[src/rtl/param_memory_system.sv]
// Parametrised DEPTH x WIDTH register-file memory with a registered read port
// and a sequential bulk-clear engine that zeroes one word per cycle.
//
// Ports:
//   clk    - system clock, all state updates on the rising edge
//   reset  - asynchronous, active-high reset (zeroes array, outputs, engine)
//   data   - write data
//   store  - write enable for word[addr] (ignored while clearing)
//   addr   - shared word select for write and read
//   clear  - level-sampled start of a bulk clear (acts only when idle)
//   memory - registered read data of word[addr]
//   busy   - high while the clear engine is running
module param_memory_system #(
    parameter int WIDTH = 8,
    parameter int DEPTH = 4,
    localparam int AW = $clog2(DEPTH)
) (
    input  logic             clk,
    input  logic             reset,
    input  logic [WIDTH-1:0] data,
    input  logic             store,
    input  logic [AW-1:0]    addr,
    input  logic             clear,
    output logic [WIDTH-1:0] memory,
    output logic             busy
);

    typedef enum logic {
        IDLE  = 1'b0,
        CLEAR = 1'b1
    } state_t;

    // One extra bit so DEPTH itself is representable in the range check.
    localparam logic [AW:0]   DEPTH_W = (AW + 1)'(DEPTH);
    localparam logic [AW-1:0] LAST    = AW'(DEPTH - 1);

    state_t           state;
    state_t           state_nx;
    logic [AW-1:0]    ptr;
    logic [WIDTH-1:0] words [DEPTH];
    logic             in_range;

    // Addresses past DEPTH-1 exist only when DEPTH is not a power of two.
    assign in_range = ({1'b0, addr} < DEPTH_W);

    always_ff @(posedge clk or posedge reset) begin
        if (reset) begin
            state <= IDLE;
        end else begin
            state <= state_nx;
        end
    end

    always_comb begin
        state_nx = state;
        unique case (state)
            IDLE: begin
                if (clear) begin
                    state_nx = CLEAR;
                end
            end
            CLEAR: begin
                if (ptr == LAST) begin
                    state_nx = IDLE;
                end
            end
        endcase
    end

    // busy is driven directly from the state register, so it is glitch-free.
    always_comb begin
        busy = (state == CLEAR);
    end

    always_ff @(posedge clk or posedge reset) begin
        if (reset) begin
            for (int i = 0; i < DEPTH; i++) begin
                words[i] <= '0;
            end
            ptr    <= '0;
            memory <= '0;
        end else begin
            unique case (state)
                IDLE: begin
                    // A starting clear takes priority over a same-cycle store.
                    if (store && in_range && !clear) begin
                        words[addr] <= data;
                    end
                    if (clear || !in_range) begin
                        memory <= '0;
                    end else if (store) begin
                        memory <= data;
                    end else begin
                        memory <= words[addr];
                    end
                end
                CLEAR: begin
                    words[ptr] <= '0;
                    ptr        <= (ptr == LAST) ? '0 : ptr + 1'b1;
                    memory     <= '0;
                end
            endcase
        end
    end

endmodule

[config.mk]
export PLATFORM = asap7
export DESIGN_NAME = param_memory_system
export DESIGN_NICKNAME = d
export VERILOG_FILES = /design/src/rtl/param_memory_system.sv
export SDC_FILE = /design/constraint.sdc
export NUM_CORES = 1
export LEC_CHECK = 0
export BUFFER_PORTS_ARGS = -buffer_cell BUFx2_ASAP7_75t_R
export CAP_MARGIN = 20
export CORE_AREA = 1 1 11.5 11.7
export CORNER = TC
export CTS_CLUSTER_DIAMETER = 20
export DETAILED_ROUTE_END_ITERATION = 10
export DIE_AREA = 0 0 12.5 12.7
export PLACE_DENSITY_LB_ADDON = 0.12
export SLEW_MARGIN = 10
export SYNTH_ARGS = -nofsm -noshare
export SYNTH_HDL_FRONTEND = slang
export SYNTH_SLANG_ARGS = --single-unit
export TNS_END_PERCENT = 1
[constraint.sdc]
# times in ps, capacitances in fF
create_clock -name clk -period 203 [get_ports clk]
set_input_delay 30.45 -clock clk [delete_from_list [all_inputs] [get_ports clk]]
set_output_delay 30.45 -clock clk [all_outputs]
set_load 0.5 [all_outputs]
==> impl_metrics.env, run 1 <==
export IMPL_p_per_area_mw_per_mm2=22700
export IMPL_status="finished with violations"
export IMPL_synthTopCellsByArea="DFFASRHQNx1 51%, OA21x2 7.9%, OAI21x1 5.8%"
export IMPL_grt_pass1_wl_mm=1.16
export IMPL_drive_above_1_share_pct=34.1
export IMPL_insertion_delay_ps=57
export IMPL_p_total_uw=910
export IMPL_grt_max_degree=44
export IMPL_area_growth_pct=25.1
export IMPL_syn_inst=209
export IMPL_cts_buffers=5
export IMPL_yosys_warnings=1
export IMPL_tightest_slew_ps=87.3
export IMPL_syn_area_per_cell_um2=0.154
export IMPL_fmax_ghz=4.51
export IMPL_drtIter0Drc=41
export IMPL_cts_max_level=2
export IMPL_synth_distinct_cells=27
export IMPL_synthSimpleGateAreaFrac_pct=10.1
export IMPL_synth_xor_xnor_area_share_pct=0.999
export IMPL_period_share_pct=109
export IMPL_setup_viol=31
export IMPL_grt_pass1_vias=2152
export IMPL_routedWlPerCell_um=1.99
export IMPL_slowest_delay_ps=64
export IMPL_numPortBuffers=22
export IMPL_io_pins=23
export IMPL_ys_ff_latch=43
export IMPL_avgViaCountPerCell=6.14
export IMPL_place_hpwl_um=506
export IMPL_grt_usage_pct=6.02
export IMPL_routabilityCongestion=0.549
export IMPL_die_h_um=12.7
export IMPL_drv_slew=0
export IMPL_violations="setup timing"
export IMPL_cp_max_fo=8
export IMPL_regArea_um2=16.3
export IMPL_clk_pin_slew_ps=40
export IMPL_irDropWorstVdd_uv=4980
export IMPL_final_nets=312
export IMPL_whs_ps=9.39
export IMPL_num_vias=2315
export IMPL_ys_flop_type="DFFASRHQNx1"
export IMPL_critPathRequiredTime_ps=244
export IMPL_fillers=585
export IMPL_worst_slack_ps=-18.6
export IMPL_synthArstFlopShare_pct=100
export IMPL_synth_common_cells="43 x DFFASRHQNx1, 33 x INVx1, 25 x OA21x2, 18 x AO21x1, 16 x OAI21x1"
export IMPL_initial_core_util_pct=29.3
export IMPL_skew_ps=6.84
export IMPL_multi_input_area_um2=13.0
export IMPL_first_pass_iters=3
export IMPL_routed_wl_um=749
export IMPL_crit_type="flip-flop to flip-flop"
export IMPL_yosysMostFrequentCell="DFFASRHQNx1"
export IMPL_synthAdderAreaFrac_pct=0
export IMPL_cellLeakagePower_uw=0.0275
export IMPL_clock_path_buffers=2
export IMPL_synthesis_area_um2=32.1
export IMPL_r2r_cells=6
export IMPL_arrival_ps=262
export IMPL_yosysTopAreaCell="DFFASRHQNx1"
export IMPL_antenna_left=0
export IMPL_die_x_um=12.5
export IMPL_cp_cell_sequence="BUFx6f > NAND2x2 > OR4x1 > BUFx3 > OAI21x1 > OA21x2"
export IMPL_drv_cap=0
export IMPL_clock_sinks=43
export IMPL_drc_errors=0
export IMPL_fin_crit_ps=222
export IMPL_synth_comb_area_leader="compound AO/OA/AOI/OAI gates"
export IMPL_core_um2=110
export IMPL_cts_tree="done"
export IMPL_synth_top_cell_area_share_pct=50.8
export IMPL_startpoint_type="flip-flop"
export IMPL_grt_ovfl_total=0
export IMPL_hold_viol=0
export IMPL_rsz0062_at_grt="true"
export IMPL_n_antenna_cell=0
export IMPL_hold_class="primary input to asynchronous set/reset pin"
export IMPL_ys_seq_area_share_pct=50.8
export IMPL_dieArea_um2=159
export IMPL_synth_compound_area_share_pct=28.3
export IMPL_slew_headroom_pct=72.7
export IMPL_crit_slowest_cell="DFFASRHQNx1"
export IMPL_cp_end_kind="flip-flop"
export IMPL_rows=39
export IMPL_cts_root_buf="BUFx2"
==> layout by cell type (no fill, tap or decap), drive strengths merged <==
cell | Yosys | final
NAND2 | 12 | 12
AND5 | 2 | 2
OAI22 | 6 | 6
XNOR2 | 1 | 1
INV | 33 | 33
OA211 | 4 | 4
OR4 | 4 | 4
AND2 | 2 | 2
AND3 | 10 | 10
BUF | 12 | 60
OR3 | 1 | 1
AO22 | 8 | 8
DFFASRHQN | 43 | 43
XOR2 | 1 | 1
OAI21 | 16 | 16
AO21 | 18 | 18
AO32 | 6 | 6
NOR2 | 2 | 2
OR2 | 1 | 1
OA21 | 25 | 25
TIEHI | 1 | 43
AND4 | 1 | 1
==> path summary, 6_finish.rpt <==
check	slack, ps	end	from
setup reg to reg	-19	words[24]	busy
setup / recovery	-19	words[24]	busy
max in group asynchronous	154	words[2]	reset
hold / removal	9	words[21]	reset
min in group clk	10	words[3]	data[3]
hold reg to reg	69	words[31]	words[31]
==> sequential cells by signal (all words and copies together), names as in the netlist <==
register  flops
ptr           2
memory        8
busy          1
words        32
==> report_power, final <==
part,internal [uW],switching (uW)
Clock,55.2,80.2
Combinational,217,174
Sequential,317,66.7
==> cell type report <==
cell class                 count  area share, %
clock buffer                   8           1.78
inverter                      33           3.67
multi-input combinational    120           32.3
sequential                    43           40.6
tap                           78           5.66
tie                           43           4.68
timing repair buffer          52           11.4
==> worst max-delay path: cells and delay by family, from the launching register on <==
| family | cells | cell delay, ps |
|---|---|---|
| flops | 1 | 64 |
| compound gates | 2 | 33 |
| simple gates | 2 | 53 |
| buf+inv | 2 | 54 |
==> routing by layer <==
layer,vias to the layer above,routed length (um),track usage (%)
M1,855,-,-
M2,1324,312,14.2
M3,117,361,11.8
M4,19,55,1.77
M5,0,19,1.73
M6,0,0,0
M7,-,0,0
==> cell families (layout without fill, tap and decap cells) <==
kind of cell / after synthesis / count (layout)
AOI/OAI and AO/OA: 83 / 83
buffers and inverters: 45 / 93
DFF: 43 / 43
and+or+nand+nor: 35 / 35
xor gates and xnor gates: 2 / 2
other: 1 / 43
==> timing repair <==
item | CTS | global route
resized for setup | 11 | 1
endpoints found under the hold margin | 66 | 1
hold buffers | 9 | 1
endpoints found under the setup margin | 34 | 32
pin swaps | 11 | 1
setup buffers | 2 | 0
cloned | 0 | 0
==> stage by stage <==
step | TNS (ps) | setup slack [ps] | utilization, % | cell area, um^2 | std cells
floorplan | -88.3 | -11.7 | - | 34.0 | 251
global placement | -290 | -11.3 | 34.7 | 38.1 | 357
detailed placement | -322 | -13.4 | 34.7 | 38.1 | 357
CTS | -358 | -16.6 | 36.5 | 40.1 | 376
global route | -544 | -24.5 | 36.6 | 40.2 | 377
finish | -420 | -18.6 | 36.6 | 40.2 | 377
(Power assumes the default switching activity.)
==> inputs of run 2 (changes only) <==
--- a/config.mk
+++ b/config.mk
@@ -12,6 +12,7 @@
 export CTS_CLUSTER_DIAMETER = 20
 export DETAILED_ROUTE_END_ITERATION = 10
 export DIE_AREA = 0 0 12.5 12.7
+export HOLD_SLACK_MARGIN = 10.0
 export PLACE_DENSITY_LB_ADDON = 0.12
 export SLEW_MARGIN = 10
 export SYNTH_ARGS = -nofsm -noshare
==> run 2 against run 1 <==
Compared with the run above: the flow still finishes with violations (setup timing); core utilization up 0.66 points; setup slack better by 0.38 ps; sequential power about the same; total power up 0.34%; final area up 1.8%; worst hold slack worse by 0.35 ps; flip-flop and latch count unchanged; global-route usage up 0.094 points; critical endpoint unchanged; largest cell class unchanged; largest power group unchanged; highest routed layer unchanged.
==> impl_metrics.env, run 2 (synthesis gave the netlist of run 1 again) <==
export IMPL_status="finished with violations"
export IMPL_violations="setup timing"
export IMPL_num_vias=2363
export IMPL_cts_root_buf="BUFx2"
export IMPL_startpoint_type="flip-flop"
export IMPL_drive_above_1_share_pct=36.2
export IMPL_utilization_pct=37.3
export IMPL_drc_errors=0
export IMPL_slew_headroom_pct=72.8
export IMPL_die_x_um=12.5
export IMPL_clk_pin_slew_ps=40
export IMPL_regMostFlops="words"
export IMPL_crit_slowest_cell="DFFASRHQNx1"
export IMPL_final_cells=387
export IMPL_fin_crit_ps=221
export IMPL_largest_reg_flops=32
export IMPL_regToRegSetupSlack_ps=-18
export IMPL_critPathRequiredTime_ps=244
export IMPL_p_total_uw=913
export IMPL_wl_m2_um=317
export IMPL_core_um2=110
export IMPL_rows=39
export IMPL_cts_max_level=2
export IMPL_layout_common_cells="48 x BUFx2, 43 x DFFASRHQNx1, 43 x TIEHIx1"
export IMPL_numPortBuffers=22
export IMPL_routed_wl_um=758
export IMPL_fin_tns_setup_ps=-398
export IMPL_n_antenna_cell=0
export IMPL_path_delay_family="flip-flops"
export IMPL_cts_tree="done"
export IMPL_r2r_cells=6
export IMPL_insertion_delay_ps=57
export IMPL_worst_slack_ps=-18.2
export IMPL_hold_viol=0
export IMPL_tightest_slew_ps=87.2
export IMPL_grt_pass1_vias=2187
export IMPL_fillers=592
export IMPL_hold_class="primary input to asynchronous set/reset pin"
export IMPL_place_hpwl_um=506
export IMPL_period_share_pct=109
export IMPL_crit_buf_inv=2
export IMPL_avgViaCountPerCell=6.11
export IMPL_m4WireLength_um=52
export IMPL_routabilityCongestion=0.549
export IMPL_m3_length_um=369
export IMPL_whs_ps=9.04
export IMPL_arrival_ps=262
export IMPL_rsz0062_at_grt="true"
export IMPL_clock_path_buffers=2
export IMPL_slowest_delay_ps=64
export IMPL_setup_viol=31
export IMPL_grt_pass1_wl_mm=1.18
export IMPL_routedWlPerCell_um=1.96
export IMPL_area_growth_pct=27.4
export IMPL_cp_cell_sequence="BUFx6f > NAND2x2 > OR4x1 > BUFx3 > OAI21x1 > OA21x2"
export IMPL_crit_start="busy"
export IMPL_initial_core_util_pct=29.3
export IMPL_antenna_left=0
export IMPL_reg_largest_list="words: 32 flops, memory: 8 flops, ptr: 2 flops"
export IMPL_die_h_um=12.7
export IMPL_drv_cap=0
export IMPL_grt_ovfl_total=0
export IMPL_final_nets=322
export IMPL_first_pass_iters=3
export IMPL_dieArea_um2=159
export IMPL_irDropWorstVdd_uv=4990
export IMPL_layout_commonest_cell="BUFx2"
export IMPL_grt_usage_pct=6.12
export IMPL_cellLeakagePower_uw=0.0282
export IMPL_grt_use_m2_pct=14.4
export IMPL_grtUsagem4_pct=1.72
export IMPL_fmax_ghz=4.52
export IMPL_crit_type="flip-flop to flip-flop"
export IMPL_cp_max_fo=8
export IMPL_grt_max_degree=44
export IMPL_multi_input_area_um2=13.0
export IMPL_cp_end_kind="flip-flop"
export IMPL_skew_ps=7.04
export IMPL_cts_buffers=5
export IMPL_drtIter0Drc=41
export IMPL_drv_slew=0
export IMPL_cp_endpoint="words[24]"
export IMPL_p_per_area_mw_per_mm2=22300
export IMPL_grtUsagem3_pct=12.1
export IMPL_rr_endpoint="words[24]"
export IMPL_clock_sinks=43
export IMPL_dp_cells=357
export IMPL_regArea_um2=16.3
export IMPL_cp_depth=6
export IMPL_io_pins=23
export IMPL_r2r_start="busy"
export IMPL_busiest_layer="M2"
-- run 2: worst min-delay path, delay by kind of cell --
| kind | cells | cell delay (ps) |
|---|---|---|
| buf+inv | 4 | 72 |
-- run 2: area by class of cell --
cell class	instances	share of cell area, %
Sequential cell	43	39.9
Multi-Input combinational cell	120	31.7
Timing Repair Buffer	62	12.9
Tap cell	78	5.56
Tie cell	43	4.60
Inverter	33	3.60
Clock buffer	8	1.75
-- run 2: per-stage QoR --
stage / worst slack, ps / instance area (um^2)
after floorplan: -11.7 / 34.0
after global placement: -11.3 / 38.1
after detailed placement: -13.4 / 38.1
after CTS: -16.6 / 40.6
after global routing: -24.5 / 40.9
final: -18.2 / 40.9
-- run 2: layer usage --
layer	vias up	part of all wire, %
M4	21	6.9
M6	0	0
M5	0	2.6
M2	1351	42
M1	875	-
M3	116	49
M7	-	0
-- run 2: what timing repair did --
action | 4_1_cts | 5_1_grt
pin swaps | 11 | 1
setup buffers | 2 | 0
endpoints found under the setup margin | 34 | 32
hold endpoints to repair | 78 | 10
hold buffers | 16 | 4
resized for setup | 11 | 1
-- run 2: report_power, final --
part	leakage (uW)	internal [uW]	switching, uW
Sequential	0.00651	317	66.8
Combinational	0.0209	220	174
Clock	0.000784	55.2	80.6
Total	0.0282	592	321
-- run 2: worst min path at each step --
stage / to / slack [ps] / cells after the start / from
detailed placement: words[3] / 63 / 2 / data[3]
CTS: words[9] / 11 / 3 / data[1]
global route: words[9] / 10 / 4 / reset
finish: words[21] / 9 / 4 / reset
global placement: words[3] / 62 / 2 / data[3]
floorplan: words[0] / 37 / 1 / data[0]
==> inputs of run 3 (changes only) <==
--- a/config.mk
+++ b/config.mk
@@ -14,6 +14,7 @@
 export DIE_AREA = 0 0 12.5 12.7
 export HOLD_SLACK_MARGIN = 10.0
 export PLACE_DENSITY_LB_ADDON = 0.12
+export SKIP_CTS_REPAIR_TIMING = 1
 export SLEW_MARGIN = 10
 export SYNTH_ARGS = -nofsm -noshare
 export SYNTH_HDL_FRONTEND = slang
==> run 3 against run 2 <==
Compared with the run above: the flow still finishes with violations (setup timing); sequential share of layout area about the same; final area about the same; setup slack got worse by 2.7 ps; critical endpoint unchanged.
==> impl_metrics.env, run 3 (synthesis gave the netlist of run 1 again) <==
export IMPL_status="finished with violations"
export IMPL_violations="setup timing"
export IMPL_first_pass_iters=3
export IMPL_r2r_start="busy"
export IMPL_cts_root_buf="BUFx2"
export IMPL_wl_m2_um=323
export IMPL_drv_cap=0
export IMPL_n_antenna_cell=0
export IMPL_grtUsagem4_pct=1.69
export IMPL_setup_viol=31
export IMPL_cp_max_fo=6
export IMPL_hold_viol=0
export IMPL_rows=39
export IMPL_drc_errors=0
export IMPL_r2r_cells=6
export IMPL_layout_common_cells="48 x BUFx2, 43 x DFFASRHQNx1, 43 x TIEHIx1"
export IMPL_grt_pass1_wl_mm=1.14
export IMPL_cts_max_level=2
export IMPL_reg_largest_list="words: 32 flops, memory: 8 flops, ptr: 2 flops"
export IMPL_cts_buffers=5
export IMPL_critPathRequiredTime_ps=245
export IMPL_skew_ps=6.90
export IMPL_fillers=591
export IMPL_fin_tns_setup_ps=-536
export IMPL_irDropWorstVdd_uv=4970
export IMPL_p_total_uw=916
export IMPL_regToRegSetupSlack_ps=-21
export IMPL_cp_end_kind="flip-flop"
export IMPL_final_nets=323
export IMPL_clock_path_buffers=2
export IMPL_area_growth_pct=27.5
export IMPL_io_pins=23
export IMPL_regMostFlops="words"
export IMPL_m4WireLength_um=50
export IMPL_grt_pass1_vias=2092
export IMPL_startpoint_type="flip-flop"
export IMPL_place_hpwl_um=506
export IMPL_dieArea_um2=159
export IMPL_avgViaCountPerCell=6.08
export IMPL_drive_above_1_share_pct=36.5
export IMPL_die_h_um=12.7
export IMPL_p_per_area_mw_per_mm2=22400
export IMPL_clock_sinks=43
export IMPL_crit_buf_inv=2
export IMPL_grt_usage_pct=5.93
export IMPL_slowest_delay_ps=68
export IMPL_crit_start="busy"
export IMPL_slew_headroom_pct=72.2
export IMPL_num_vias=2360
export IMPL_rr_endpoint="words[24]"
export IMPL_cp_endpoint="words[24]"
export IMPL_core_um2=110
export IMPL_antenna_left=0
export IMPL_clk_pin_slew_ps=40
export IMPL_routabilityCongestion=0.549
export IMPL_worst_slack_ps=-20.9
export IMPL_drtIter0Drc=44
export IMPL_grtUsagem3_pct=11.6
export IMPL_largest_reg_flops=32
export IMPL_arrival_ps=265
export IMPL_numPortBuffers=22
export IMPL_busiest_layer="M2"
export IMPL_die_x_um=12.5
export IMPL_cts_tree="done"
export IMPL_grt_ovfl_total=0
export IMPL_cp_depth=6
export IMPL_tightest_slew_ps=89.1
export IMPL_fin_crit_ps=224
export IMPL_routedWlPerCell_um=1.98
export IMPL_crit_type="flip-flop to flip-flop"
export IMPL_drv_slew=0
export IMPL_initial_core_util_pct=29.3
export IMPL_layout_commonest_cell="BUFx2"
export IMPL_rsz0062_at_grt="true"
export IMPL_cp_cell_sequence="BUFx6f > NAND2x2 > OR4x1 > BUFx3 > OAI21x1 > OA21x2"
export IMPL_m3_length_um=372
export IMPL_hold_class="primary input to asynchronous set/reset pin"
export IMPL_insertion_delay_ps=57
export IMPL_routed_wl_um=769
export IMPL_grt_max_degree=44
export IMPL_path_delay_family="flip-flops"
export IMPL_period_share_pct=110
export IMPL_grt_use_m2_pct=14.2
export IMPL_crit_slowest_cell="DFFASRHQNx1"
export IMPL_fmax_ghz=4.47
export IMPL_cellLeakagePower_uw=0.0282
run 3: cell count changes in the layout (fill, tap and decap cells not counted), sizes merged:
cell / previous run / this run
BUF: 70 / 71
run 3: through the flow:
step           instance area, um^2  util [%]  instances  setup WS (ps)  hold WS [ps]
2_1_floorplan                 34.0         -        251          -11.7          37.2
3_3_place_gp                  38.1      34.7        357          -11.3          62.3
3_5_place_dp                  38.1      34.7        357          -13.4          62.5
4_1_cts                       38.8      35.4        365          -27.2         -8.55
5_1_grt                       40.9      37.3        388          -28.4          10.1
6_report                      40.9      37.3        388          -20.9          9.62
run 3: power breakdown:
part           switching (uW)  leakage, uW  internal [uW]
combinational             175       0.0209            221
clock                    80.9     0.000784           55.2
sequential               67.3      0.00651            317
run 3: area by class of cell:
type                       count  area [um^2]  area share, %
clock buffer                   8        0.714           1.75
inverter                      33         1.47           3.60
multi-input combinational    120         13.0           31.7
sequential                    43         16.3           39.8
tap                           78         2.27           5.56
tie                           43         1.88           4.60
timing repair buffer          63         5.32           13.0
run 3: how the worst min path moves through the flow:
stage / start / to / slack (ps) / cells past startpoint
final: reset / words[21] / 10 / 4
after global routing: reset / words[9] / 10 / 4
after CTS: data[3] / words[3] / -9 / 2
after detailed placement: data[3] / words[3] / 63 / 2
after global placement: data[3] / words[3] / 62 / 2
after floorplan: data[0] / words[0] / 37 / 1
run 3: per-layer routing:
layer,part of all wire (%),up-vias
M2,42,1343
M3,48,120
M6,0,0
M4,6.5,20
M1,-,877
M5,2.7,0
M7,0,-
run 3: worst min-delay path: stages:
cell and delay (ps):
BUFx2 15, BUFx2 17, INVx1 8, BUFx6f 33
